$ cat src/rtl/mem_port_arbiter.sv
// Shares one unified memory port between the data port and the fetch port.
// Data normally wins arbitration; fetch is forced through after STARVE_LIM
// consecutive data grants that were taken while fetch was waiting.
module mem_port_arbiter #(
    parameter int ADDR_W     = 16,
    parameter int DATA_W     = 16,
    parameter int MEM_LAT    = 1,
    parameter int STARVE_LIM = 4
) (
    input  logic              clk,
    input  logic              rst_b,
    input  logic              d_req,
    input  logic              d_we,
    input  logic [ADDR_W-1:0] d_addr,
    input  logic [DATA_W-1:0] d_wdata,
    output logic              d_ack,
    output logic [DATA_W-1:0] d_rdata,
    input  logic              f_req,
    input  logic [ADDR_W-1:0] f_addr,
    output logic              f_ack,
    output logic [DATA_W-1:0] f_rdata,
    output logic              mem_e,
    output logic              mem_we,
    output logic [ADDR_W-1:0] mem_addr,
    output logic [DATA_W-1:0] mem_wdata,
    input  logic [DATA_W-1:0] mem_rdata,
    output logic              busy,
    output logic              owner
);

    localparam int LAT_W = (MEM_LAT > 1) ? $clog2(MEM_LAT) : 1;
    localparam int SW    = $clog2(STARVE_LIM + 1);
    localparam logic [LAT_W-1:0] LAT_INIT   = LAT_W'(MEM_LAT - 1);
    localparam logic [SW-1:0]    STARVE_MAX = SW'(STARVE_LIM);

    typedef enum logic [1:0] {
        IDLE   = 2'd0,
        ACCESS = 2'd1,
        RESP   = 2'd2
    } state_t;

    state_t             r_state;
    state_t             w_next_state;
    logic               w_grant_d;
    logic               w_grant_f;
    logic               w_fetch_wins;
    logic [LAT_W-1:0]   r_lat_cnt;
    logic [SW-1:0]      r_starve_cnt;
    logic               r_owner;
    logic               r_mem_we;
    logic [ADDR_W-1:0]  r_mem_addr;
    logic [DATA_W-1:0]  r_mem_wdata;
    logic [DATA_W-1:0]  r_d_rdata;
    logic [DATA_W-1:0]  r_f_rdata;

    assign mem_we    = r_mem_we;
    assign mem_addr  = r_mem_addr;
    assign mem_wdata = r_mem_wdata;
    assign d_rdata   = r_d_rdata;
    assign f_rdata   = r_f_rdata;
    assign owner     = r_owner;

    // State register; reset abandons any access in flight.
    always_ff @(posedge clk or negedge rst_b) begin
        if (!rst_b) r_state <= IDLE;
        else        r_state <= w_next_state;
    end

    // Arbitration, next state, and the state-decoded strobes (enable, acks, busy).
    always_comb begin
        w_next_state = r_state;
        w_grant_d    = 1'b0;
        w_grant_f    = 1'b0;
        w_fetch_wins = (r_starve_cnt == STARVE_MAX);
        mem_e        = 1'b0;
        busy         = 1'b0;
        d_ack        = 1'b0;
        f_ack        = 1'b0;
        unique case (r_state)
            IDLE: begin
                w_grant_f = f_req && (!d_req || w_fetch_wins);
                w_grant_d = d_req && !w_grant_f;
                if (w_grant_d || w_grant_f) w_next_state = ACCESS;
            end
            ACCESS: begin
                mem_e = 1'b1;
                busy  = 1'b1;
                if (r_lat_cnt == '0) w_next_state = RESP;
            end
            RESP: begin
                busy         = 1'b1;
                d_ack        = !r_owner;
                f_ack        = r_owner;
                w_next_state = IDLE;
            end
            default: w_next_state = IDLE;
        endcase
    end

    // Grant latching, latency countdown, read-data capture and starvation tracking.
    always_ff @(posedge clk or negedge rst_b) begin
        if (!rst_b) begin
            r_lat_cnt    <= '0;
            r_starve_cnt <= '0;
            r_owner      <= 1'b0;
            r_mem_we     <= 1'b0;
            r_mem_addr   <= '0;
            r_mem_wdata  <= '0;
            r_d_rdata    <= '0;
            r_f_rdata    <= '0;
        end else begin
            unique case (r_state)
                IDLE: begin
                    if (w_grant_d || w_grant_f) begin
                        r_mem_addr  <= w_grant_f ? f_addr : d_addr;
                        r_mem_we    <= w_grant_d && d_we;
                        r_mem_wdata <= w_grant_d ? d_wdata : '0;
                        r_owner     <= w_grant_f;
                        r_lat_cnt   <= LAT_INIT;
                    end
                    if (w_grant_f) begin
                        r_starve_cnt <= '0;
                    end else if (w_grant_d && f_req && (r_starve_cnt != STARVE_MAX)) begin
                        r_starve_cnt <= r_starve_cnt + 1'b1;
                    end
                end
                ACCESS: begin
                    if (r_lat_cnt != '0) begin
                        r_lat_cnt <= r_lat_cnt - 1'b1;
                    end else begin
                        if (r_owner)        r_f_rdata <= mem_rdata;
                        else if (!r_mem_we) r_d_rdata <= mem_rdata;
                        r_mem_we <= 1'b0;
                    end
                end
                default: ;
            endcase
        end
    end

endmodule

$ cat config.mk
export PLATFORM = asap7
export DESIGN_NAME = mem_port_arbiter
export DESIGN_NICKNAME = d
export VERILOG_FILES = /design/src/rtl/mem_port_arbiter.sv
export SDC_FILE = /design/constraint.sdc
export NUM_CORES = 1
export LEC_CHECK = 0
export BUFFER_PORTS_ARGS = -buffer_cell BUFx4_ASAP7_75t_R
export CORE_MARGIN = 2
export CORE_UTILIZATION = 45
export CORNER = BC
export DETAILED_ROUTE_END_ITERATION = 8
export PLACE_DENSITY_LB_ADDON = 0.1
export SYNTH_ARGS = -nofsm -noshare
export SYNTH_HDL_FRONTEND = slang
export SYNTH_SLANG_ARGS = --single-unit
export TNS_END_PERCENT = 20
$ cat constraint.sdc
# times in ps, capacitances in fF
create_clock -name clk -period 190 [get_ports clk]
set_input_delay 19 -clock clk [delete_from_list [all_inputs] [get_ports clk]]
set_output_delay 19 -clock clk [all_outputs]
set_load 2 [all_outputs]
==> key figures, run 1 <==
Timing
  – Max frequency: 5.47 GHz
  – Final setup vio count: 0
  – Final worst slack: 7.04 ps
  – Setup Skew: 4.28 ps
  – Worst slew margin: 47.0%
  – Crit share post-route: 96.3%
  – Smallest hold slack: -6.80 ps
  – Final hold vios: 5
  – Final Slew Violations: 0
  – Final min period: 183 ps
  – Worst-margin pin slew: 170 ps

CTS
  – CTS H-tree lvls: 3
  – CTS tree: built
  – Clock sink total: 71
  – Num CTS Buffers: 9
  – Clk pin slew, worst setup/hold paths: 27 ps
  – CTS Buffer Depth: 2
  – Root Driver: BUFx2
  – Clock latency at the later pin of the worst-skew pair: 47 ps

Status
  – Failing checks: hold timing
  – Status: finished with violations

Route
  – WL final: 1340 um
  – Vias: 4158
  – Drt first pass iters: 2
  – DRC violations left: 0
  – DR vias/cell: 5.97
  – Routed len/inst: 1.93 um
  – DRT iter0 DRCs: 112
  – DRT antenna net count: 0

Cells and area
  – Final net count: 684
  – Final Cell Area: 74.5 um2
  – Commonest non-fill, non-tap cells in the layout: BUFx4, BUFx2, DFFASRHQNx1, TIEHIx1, INVx1
  – Antenna diodes: 0
  – Fraction of layout cells with a size suffix above 1: 44.2%
  – Area grow syn2layout: 51.5%
  – Commonest non-fill, non-tap cell in the layout: BUFx4
  – Layout Utilization: 70.0%
  – Final Non-Filler Cells: 696

Global route
  – Pin count of the biggest net entering global routing: 72
  – Grt peak-use layer: M2
  – Remaining global-route overflow: 0
  – Routing usage on M3: 14.8%
  – Vias in the first global route: 4033
  – M2 usage: 15.2%
  – First-pass GRT wire length: 2090 um
  – M4 usage: 4.11%
  – Global Route Usage Sum: 7.72%

Floorplanning
  – Core area: 106 um2
  – Die height: 14.4 um
  – Num ports: 139
  – Cell Rows: 38
  – Die ar.: 209 um2
  – Initial Util: 46.2%
  – Die Wd: 14.4 um

Synth
  – Post-synthesis adder-cell area fraction: 0%
  – XOR/XNOR Fraction of Synth Area: 0.326%
  – Post-Syn Area: 49.1 um2
  – Distinct cells, synth: 25
  – Average cell area after synthesis: 0.145 um2
  – Synth Register Bits: 71
  – Largest family of logic cells by synthesized area: simple AND/OR/NAND/NOR gates
  – Simple-gate share of the synthesized area: 18.2%
  – YS warnings: 1
  – Post-synthesis compound-gate area fraction: 16.0%
  – Post-Synthesis Cells: 339
  – Sequential element share of the synthesized area: 54.8%

Setup path
  – Critical path cell sequence: NAND2x1, OA21x2, NOR2x2, OA211x2
  – CP max FO: 18
  – Crit path required time: 233 ps
  – Crit Path Category: register to register
  – Crit-path slowest cell: DFFASRHQNx1
  – CP Launch Type: register
  – Critical path capture point type: register
  – CP peak stage delay: 56 ps
  – CP arrival: 226 ps

Placement
  – Port bufs: 138
  – Placed Cells: 612
  – DP Worst Slack: 15.2 ps
  – Hpwl dp: 955 um
  – Placed inst area: 67.5 um2
  – Final GP Congestion: 0.546

Hold path
  – Hold WC Path Type: input pin to async pin

Power and ir drop
  – Pwr dens: 44800 nW/um2
  – Max VDD drop: 17600 uV
  – P_leak: 0.0369 uW

Job
  – MaxCap Viol Count: 0
[worst paths after layout]
kind / startpoint / to / slack [ps] / depth (start not counted)
worst max register to register: r_starve_cnt[0]$_DFFE_PN0P_ / mem_addr[8]$_DFFE_PN0P_ / 7 / 4
max in group asynchronous: rst_b / mem_wdata[12]$_DFFE_PN0P_ / 145 / 2
min in group clk: d_req / r_starve_cnt[1]$_DFFE_PN0P_ / 7 / 3
worst min-delay path: rst_b / d_rdata[10]$_DFFE_PN0P_ / -7 / 2
worst min register to register: f_rdata[2]$_DFFE_PN0P_ / f_rdata[2]$_DFFE_PN0P_ / 48 / 2
worst max-delay path: r_starve_cnt[0]$_DFFE_PN0P_ / mem_addr[8]$_DFFE_PN0P_ / 7 / 4
[per-layer routing]
| metal | routed length [um] | part of all wire [%] |
|---|---|---|
| M2 | 464 | 35 |
| M5 | 112 | 8.3 |
| M3 | 613 | 46 |
| M7 | 0 | 0 |
| M4 | 153 | 11 |
| M6 | 0 | 0 |
[worst max-delay path: cells and delay by family, from the launching register on]
kind / cells / cell delay [ps]
compound gates: 2 / 67
flops: 1 / 56
simple gates: 2 / 51
[registers in the layout, summed over array words and instances, names as in the netlist]
name,flops
r_state,2
mem_wdata,16
d_rdata,16
owner,1
r_starve_cnt,3
mem_addr,16
mem_we,1
f_rdata,16
[per-stage QoR]
step / setup TNS, ps / hold WS, ps / power, uW
6_report: 0 / -6.80 / 3340
5_1_grt: -0.866 / 0.601 / 3460
4_1_cts: 0 / 0.0366 / 3340
3_5_place_dp: 0 / 38.5 / 2900
3_3_place_gp: 0 / 38.4 / 2880
2_1_floorplan: 0 / 2.10 / 2260
[cell families (layout without fill, tap and decap cells)]
group                  Yosys count  after routing
AND/OR/NAND/NOR                 98             98
buffers and inverters           93            304
AO/OA/AOI/OAI                   75             75
flip-flops                      71             71
other                            1             71
XOR/XNOR                         1              1
[power breakdown]
part / internal, uW / switching [uW] / total (uW)
logic: 983 / 836 / 1820
clock network: 203 / 207 / 410
registers: 948 / 161 / 1110
[what timing repair did]
item	CTS	global route
resized for setup	3	6
pin swaps	0	3
cloned	0	0
hold buffers	66	1
setup endpoints to repair	3	5
hold endpoints to repair	106	1
setup buffers	0	1
[cells in the mapped netlist (all sizes together)]
cell       number  area share (%)
AND2            4            0.83
AND3           22             3.9
AND4            2            0.42
AO21           38             6.8
AO22           16             4.3
AO221           1            0.30
AOI21           1            0.24
BUF            20             4.1
DFFASRHQN      71              55
INV            73             6.5
NAND2          18             3.2
NOR2           17             3.1
OA21            2            0.42
OA211          16             3.8
OAI21           1            0.24
OR2            16             2.8
OR3             3            0.53
OR4            16             3.3
TIEHI           1           0.089
XOR2            1            0.33
[layout make-up]
type / instances / area, um2
Inverter: 73 / 3.25
Clock inverter: 3 / 0.248
Fill cell: 542 / 31.9
Timing Repair Buffer: 215 / 20.1
Sequential cell: 71 / 26.9
Tap cell: 76 / 2.22
Tie cell: 71 / 3.11
Multi-Input combinational cell: 174 / 17.1
Clock buffer: 13 / 1.53
(Power assumes the default switching activity.)
==> run 2, diff against run 1 <==
--- a/config.mk
+++ b/config.mk
@@ -6,12 +6,14 @@
 export NUM_CORES = 1
 export LEC_CHECK = 0
 export BUFFER_PORTS_ARGS = -buffer_cell BUFx4_ASAP7_75t_R
+export CELL_PAD_IN_SITES_DETAIL_PLACEMENT = 2
+export CELL_PAD_IN_SITES_GLOBAL_PLACEMENT = 2
 export CORE_MARGIN = 2
-export CORE_UTILIZATION = 45
+export CORE_UTILIZATION = 32
 export CORNER = BC
 export DETAILED_ROUTE_END_ITERATION = 8
 export PLACE_DENSITY_LB_ADDON = 0.1
 export SYNTH_ARGS = -nofsm -noshare
 export SYNTH_HDL_FRONTEND = slang
 export SYNTH_SLANG_ARGS = --single-unit
-export TNS_END_PERCENT = 20
+export TNS_END_PERCENT = 10
==> run 2 against run 1 <==
Compared with the run above:
- the run now ends clean
- power is essentially flat
- fmax decreased by 1.1%
- clock power down 4%
- clock skew decreased by 1.3 ps
- global-route usage fell by 0.90 points
- sequential power hardly changed
- core utilization is 21 points lower
- register-to-register slack worse by 2 ps
- via count decreased by 0.96%
- design area decreased by 0.82%
- wire length rose by 12%
- highest routed layer unchanged
==> key figures, run 2 (same netlist as run 1, synthesis figures left out) <==
Timing
  – Max frequency: 5.41 GHz (-1.1%)
  – Final Slew Violations: 0 (unchanged)
  – Worst-margin pin slew: 140 ps (-29.6 ps)
  – Unrepaired setup endpoints after global routing: true
  – Crit share post-route: 97.4% (+1.1 points)
  – Final worst slack: 4.99 ps (-2.05 ps)
  – Final hold vios: 0 (-5)
  – Final setup vio count: 0 (unchanged)
  – Setup Skew: 3.02 ps (-1.26 ps)
  – Final min period: 185 ps (+2.05 ps)
  – Worst slew margin: 56.2% (+9.3 points)

Cells and area
  – Layout Utilization: 49.4% (-21 points)
  – Fraction of layout cells with a size suffix above 1: 42.9% (-1.3 points)
  – Final net count: 672 (-1.8%)
  – Commonest non-fill, non-tap cell in the layout: BUFx4
  – Commonest non-fill, non-tap cells in the layout: BUFx4, DFFASRHQNx1, TIEHIx1
  – Antenna diodes: 0 (unchanged)
  – Area grow syn2layout: 50.3%

Floorplanning
  – Core area: 150 um2 (+41%)
  – Die Wd: 16.4 um (+13%)
  – Die height: 16.4 um (+13%)
  – Num ports: 139 (unchanged)
  – Initial Util: 32.8% (-13 points)
  – Cell Rows: 45 (+18%)
  – Die ar.: 269 um2 (+29%)

Setup path
  – CP delay by family, top: simple AND/OR/NAND/NOR gates
  – Critical path capture point type: register
  – Most used cell, CP: BUFx3
  – CP peak stage delay: 44 ps (-12 ps)
  – Crit path required time: 232 ps (about the same)
  – Critical path cell sequence: BUFx3, AND2x4, OAI21x1, BUFx3, OR4x1, OA211x2
  – Worst path bufs/invs: 2 (+2)
  – CP max FO: 27 (+9)
  – CP arrival: 227 ps (about the same)
  – Crit Path Category: register to register
  – Crit-path slowest cell: DFFASRHQNx1
  – CP Launch Type: register

Power and ir drop
  – Max VDD drop: 8900 uV (-49%)
  – Power, Total: 3340 uW (about the same)
  – Pwr dens: 45200 nW/um2 (+0.80%)
  – P_leak: 0.0363 uW (-1.7%)

Route
  – DR vias/cell: 5.92 (-0.96%)
  – DRT antenna net count: 0 (unchanged)
  – Drt first pass iters: 6 (+4)
  – WL M2: 528 um (+14%)
  – DRC violations left: 0 (unchanged)
  – DRT iter0 DRCs: 100 (-11%)
  – Vias: 4118 (-0.96%)
  – M4 WL: 159 um (+3.9%)
  – Routed len/inst: 2.17 um (+12%)
  – WL final: 1510 um (+12%)
  – Total M3 wirelength after detailed routing: 719 um (+17%)

CTS
  – Root Driver: BUFx4
  – CTS H-tree lvls: 3 (unchanged)
  – CTS tree: built
  – CTS Buffer Depth: 2 (unchanged)
  – Clk pin slew, worst setup/hold paths: 17 ps (-10 ps)
  – Clock latency at the later pin of the worst-skew pair: 47 ps (about the same)
  – Clock sink total: 71 (unchanged)
  – Num CTS Buffers: 9 (unchanged)

Job
  – MaxCap Viol Count: 0 (unchanged)

Hold path
  – Hold WC Path Type: input pin to register

Global route
  – Remaining global-route overflow: 0 (unchanged)
  – Pin count of the biggest net entering global routing: 72 (unchanged)
  – First-pass GRT wire length: 2280 um (+8.9%)
  – Global Route Usage Sum: 6.82% (-0.90 points)
  – Vias in the first global route: 4109 (+1.9%)

Placement
  – DP Worst Slack: 11.4 ps (-3.78 ps)
  – Hpwl dp: 1080 um (+13%)
  – Final GP Congestion: 0.563 (+3.0%)
  – Port bufs: 138 (unchanged)

Status
  – Status: finished clean
[run 2: changes by cell type in the layout (fill, tap and decap cells not counted), sizes merged]
cell	previous run	this run
INV	76	73
BUF	228	217
[run 2: layer usage]
layer  part of all wire, %  global-route usage [%]  up-vias
M7                       0                       0        -
M6                       0                       0        0
M5                     6.6                    3.07        0
M4                      11                    3.49       89
M3                      48                    13.7      240
M2                      35                    13.2     2238
M1                       -                       -     1551
[run 2: final timing paths]
kind / startpoint / to / slack [ps] / depth (start not counted)
max in group asynchronous: rst_b / mem_addr[11]$_DFFE_PN0P_ / 151 / 2
worst min register to register: f_rdata[5]$_DFFE_PN0P_ / f_rdata[5]$_DFFE_PN0P_ / 48 / 2
worst max-delay path: r_state[0]$_DFFE_PN0P_ / mem_addr[11]$_DFFE_PN0P_ / 5 / 6
worst max register to register: r_state[0]$_DFFE_PN0P_ / mem_addr[11]$_DFFE_PN0P_ / 5 / 6
worst min-delay path: mem_rdata[11] / d_rdata[11]$_DFFE_PN0P_ / 3 / 3
min in group asynchronous: rst_b / f_rdata[9]$_DFFE_PN0P_ / 3 / 2
[run 2: stage by stage]
step / instance area [um2] / hold slack (ps) / cells / setup TNS, ps
2_1_floorplan: 52.2 / 2.10 / 409 / 0
3_5_place_dp: 67.9 / 38.6 / 626 / 0
6_report: 73.8 / 2.97 / 696 / 0
3_3_place_gp: 67.9 / 38.4 / 626 / 0
4_1_cts: 73.4 / 0.0416 / 691 / 0
5_1_grt: 73.8 / 0.248 / 696 / -0.932
[run 2: area by class of cell]
class                   instances  area [um2]
inverters                      73        3.24
well taps                      90        2.62
fillers                      1057        75.7
clock buffers                  14        1.65
flip-flops and latches         71        26.9
multi-input cells             174        17.1
repair buffers                203        19.2
tie cells                      71        3.11
[run 2: worst min-delay path: stages]
cell	delay [ps]
BUFx2	10
BUFx4	17
AO21x1	15
[run 2: timing repair]
action / 4_1_cts / 5_1_grt
hold buffers: 49 / 5
setup buffers: 2 / 0
hold endpoints to repair: 57 / 5
resized for setup: 4 / 3
pin swaps: 1 / 0
setup endpoints to repair: 2 / 8
[run 2: report_power, final]
group	switching, uW	leakage, uW	internal (uW)
clock network	186	0.00130	209
logic	849	0.0268	983
registers	161	0.00813	951
==> run 3, diff against run 2 <==
==> constraint.sdc (replaced) <==
# times in ps, capacitances in fF
create_clock -name clk -period 190 [get_ports clk]
set_input_delay 0 -clock clk [delete_from_list [all_inputs] [get_ports clk]]
set_output_delay 0 -clock clk [all_outputs]
set_load 2 [all_outputs]
==> run 3 against run 2 <==
Compared with the run above:
- critical path depth up 1
- design area up 8.4%
- register-to-register slack about the same
- hold slack worse by 0.75 ps
- count of clock-buffer cells in the layout down 1
- clock power up 12%
- core utilization up 4.2 points
- wire length up 13%
- critical path type unchanged
- critical endpoint is now d_rdata[6]$_DFFE_PN0P_
- largest power group unchanged
- highest routed layer unchanged
==> key figures, run 3 (same netlist as run 1, synthesis figures left out) <==
Cells and area
  – Commonest non-fill, non-tap cells in the layout: BUFx4, BUFx2, INVx1
  – Commonest non-fill, non-tap cell in the layout: BUFx4
  – Fraction of layout cells with a size suffix above 1: 49.8% (+6.9 points)
  – Antenna diodes: 0 (unchanged)
  – Area grow syn2layout: 62.9%
  – Layout Utilization: 53.5% (+4.2 points)
  – Final net count: 753 (+12%)
  – Final Non-Filler Cells: 779 (+12%)
  – Final Cell Area: 80.1 um2 (+8.4%)

Timing
  – Final hold vios: 0 (unchanged)
  – Worst-margin pin slew: 259 ps (+119 ps)
  – Final min period: 186 ps (+0.525 ps)
  – Final setup vio count: 0 (unchanged)
  – Worst slew margin: 19.0% (-37 points)
  – Crit share post-route: 97.7% (+0.28 points)
  – Setup Skew: 3.77 ps (+0.751 ps)
  – Max frequency: 5.39 GHz (-0.28%)
  – Final Slew Violations: 0 (unchanged)
  – Unrepaired setup endpoints after global routing: true

Route
  – WL final: 1710 um (+13%)
  – Vias: 4563 (+11%)
  – Drt first pass iters: 3 (-3)
  – Routed len/inst: 2.19 um (+1.3%)
  – DRC violations left: 0 (unchanged)
  – DR vias/cell: 5.86 (-1.0%)
  – DRT antenna net count: 0 (unchanged)
  – DRT iter0 DRCs: 62 (-38%)

Placement
  – Placed Cells: 626 (unchanged)
  – Final GP Congestion: 0.565 (+0.36%)
  – Port bufs: 138 (unchanged)
  – Hpwl dp: 1060 um (-1.4%)
  – Placed inst area: 67.9 um2 (about the same)

CTS
  – Post-CTS setup buffer count: 0 (-2)
  – Root Driver: BUFx4
  – Num CTS Buffers: 9 (unchanged)
  – Clock sink total: 71 (unchanged)
  – CTS tree: built
  – Clock latency at the later pin of the worst-skew pair: 48 ps (about the same)
  – CTS Buffer Depth: 2 (unchanged)
  – Clk pin slew, worst setup/hold paths: 19 ps (+2 ps)
  – CTS H-tree lvls: 3 (unchanged)

Setup path
  – CP max FO: 32 (+19%)
  – Worst path bufs/invs: 4 (+2)
  – Crit Path Category: register to register
  – CP arrival: 229 ps (+3 ps)
  – Crit path required time: 234 ps (+2 ps)
  – Critical path cell sequence: BUFx3, INVx2, AND4x1, BUFx10, NOR2x1, AO21x1, BUFx2
  – Crit-path slowest cell: DFFASRHQNx1
  – CP delay by family, top: buffers and inverters
  – CP Launch Type: register
  – CP peak stage delay: 46 ps (+2 ps)
  – Critical path capture point type: register

Power and ir drop
  – Pwr dens: 45000 nW/um2 (-0.46%)
  – P_leak: 0.0401 uW (+10%)
  – Power, Total: 3600 uW (+7.9%)
  – Max VDD drop: 9680 uV (+8.8%)

Floorplanning
  – Cell Rows: 45 (unchanged)
  – Die Wd: 16.4 um (unchanged)
  – Num ports: 139 (unchanged)
  – Die ar.: 269 um2 (unchanged)
  – Initial Util: 32.8% (unchanged)
  – Die height: 16.4 um (unchanged)
  – Core area: 150 um2 (unchanged)

Global route
  – First-pass GRT wire length: 2590 um (+13%)
  – Vias in the first global route: 4687 (+14%)
  – Remaining global-route overflow: 0 (unchanged)
  – Global Route Usage Sum: 7.68% (+0.86 points)
  – Pin count of the biggest net entering global routing: 72 (unchanged)

Hold path
  – Hold WC Path Type: input pin to register

Status
  – Status: finished clean

Job
  – MaxCap Viol Count: 0 (unchanged)
==> run 3: worst register-to-register path: stages (launching register included) <==
cell	delay, ps
DFFASRHQNx1	46
BUFx3	21
INVx2	11
AND4x1	25
BUFx10	21
NOR2x1	24
AO21x1	18
BUFx2	14
==> run 3: final timing paths <==
kind	from	to	slack (ps)	depth (start not counted)
max reg2reg	r_state[0]$_DFFE_PN0P_	d_rdata[6]$_DFFE_PN0P_	4	7
min in group asynchronous	rst_b	d_rdata[9]$_DFFE_PN0P_	18	3
max	r_state[0]$_DFFE_PN0P_	d_rdata[6]$_DFFE_PN0P_	4	7
min	d_addr[2]	mem_addr[2]$_DFFE_PN0P_	2	4
max in group asynchronous	rst_b	mem_addr[14]$_DFFE_PN0P_	114	3
min reg2reg	f_rdata[3]$_DFFE_PN0P_	f_rdata[3]$_DFFE_PN0P_	48	2
==> run 3: through the flow <==
stage	worst slack, ps	hold WS (ps)	TNS [ps]
5_1_grt	-1.35	0.310	-2.83
6_report	4.46	2.22	0
2_1_floorplan	20.7	-16.9	0
4_1_cts	3.29	-7.02	0
3_5_place_dp	12.3	19.6	0
3_3_place_gp	16.0	19.4	0
==> run 3: layout make-up <==
class                      count  area [um2]
clock inverter                 3       0.262
inverter                      73        3.21
fill                        1104        69.5
sequential                    71        26.9
timing repair buffer         284        25.2
clock buffer                  13        1.68
tap                           90        2.62
tie                           71        3.11
multi-input combinational    174        17.1
==> run 3: routing by layer <==
metal	track usage [%]	part of all wire [%]	wire length [um]	up-vias
M1	-	-	-	1715
M2	14.2	34	586	2504
M3	16.5	50	855	256
M4	3.82	10	176	88
M5	2.81	5.2	89	0
M6	0	0	0	0
M7	0	0	0	-
==> run 3: repair_timing <==
action | in CTS | in global routing
endpoints found under the hold margin | 139 | 8
pin swaps | 0 | 0
hold buffers | 129 | 8
gates resized for setup | 1 | 4
setup endpoints to repair | 1 | 36
==> run 3: power by group <==
part | leakage [uW] | switching [uW] | total [uW] | internal, uW
clock network | 0.00157 | 215 | 443 | 229
registers | 0.00813 | 164 | 1120 | 952
logic | 0.0304 | 913 | 2040 | 1130
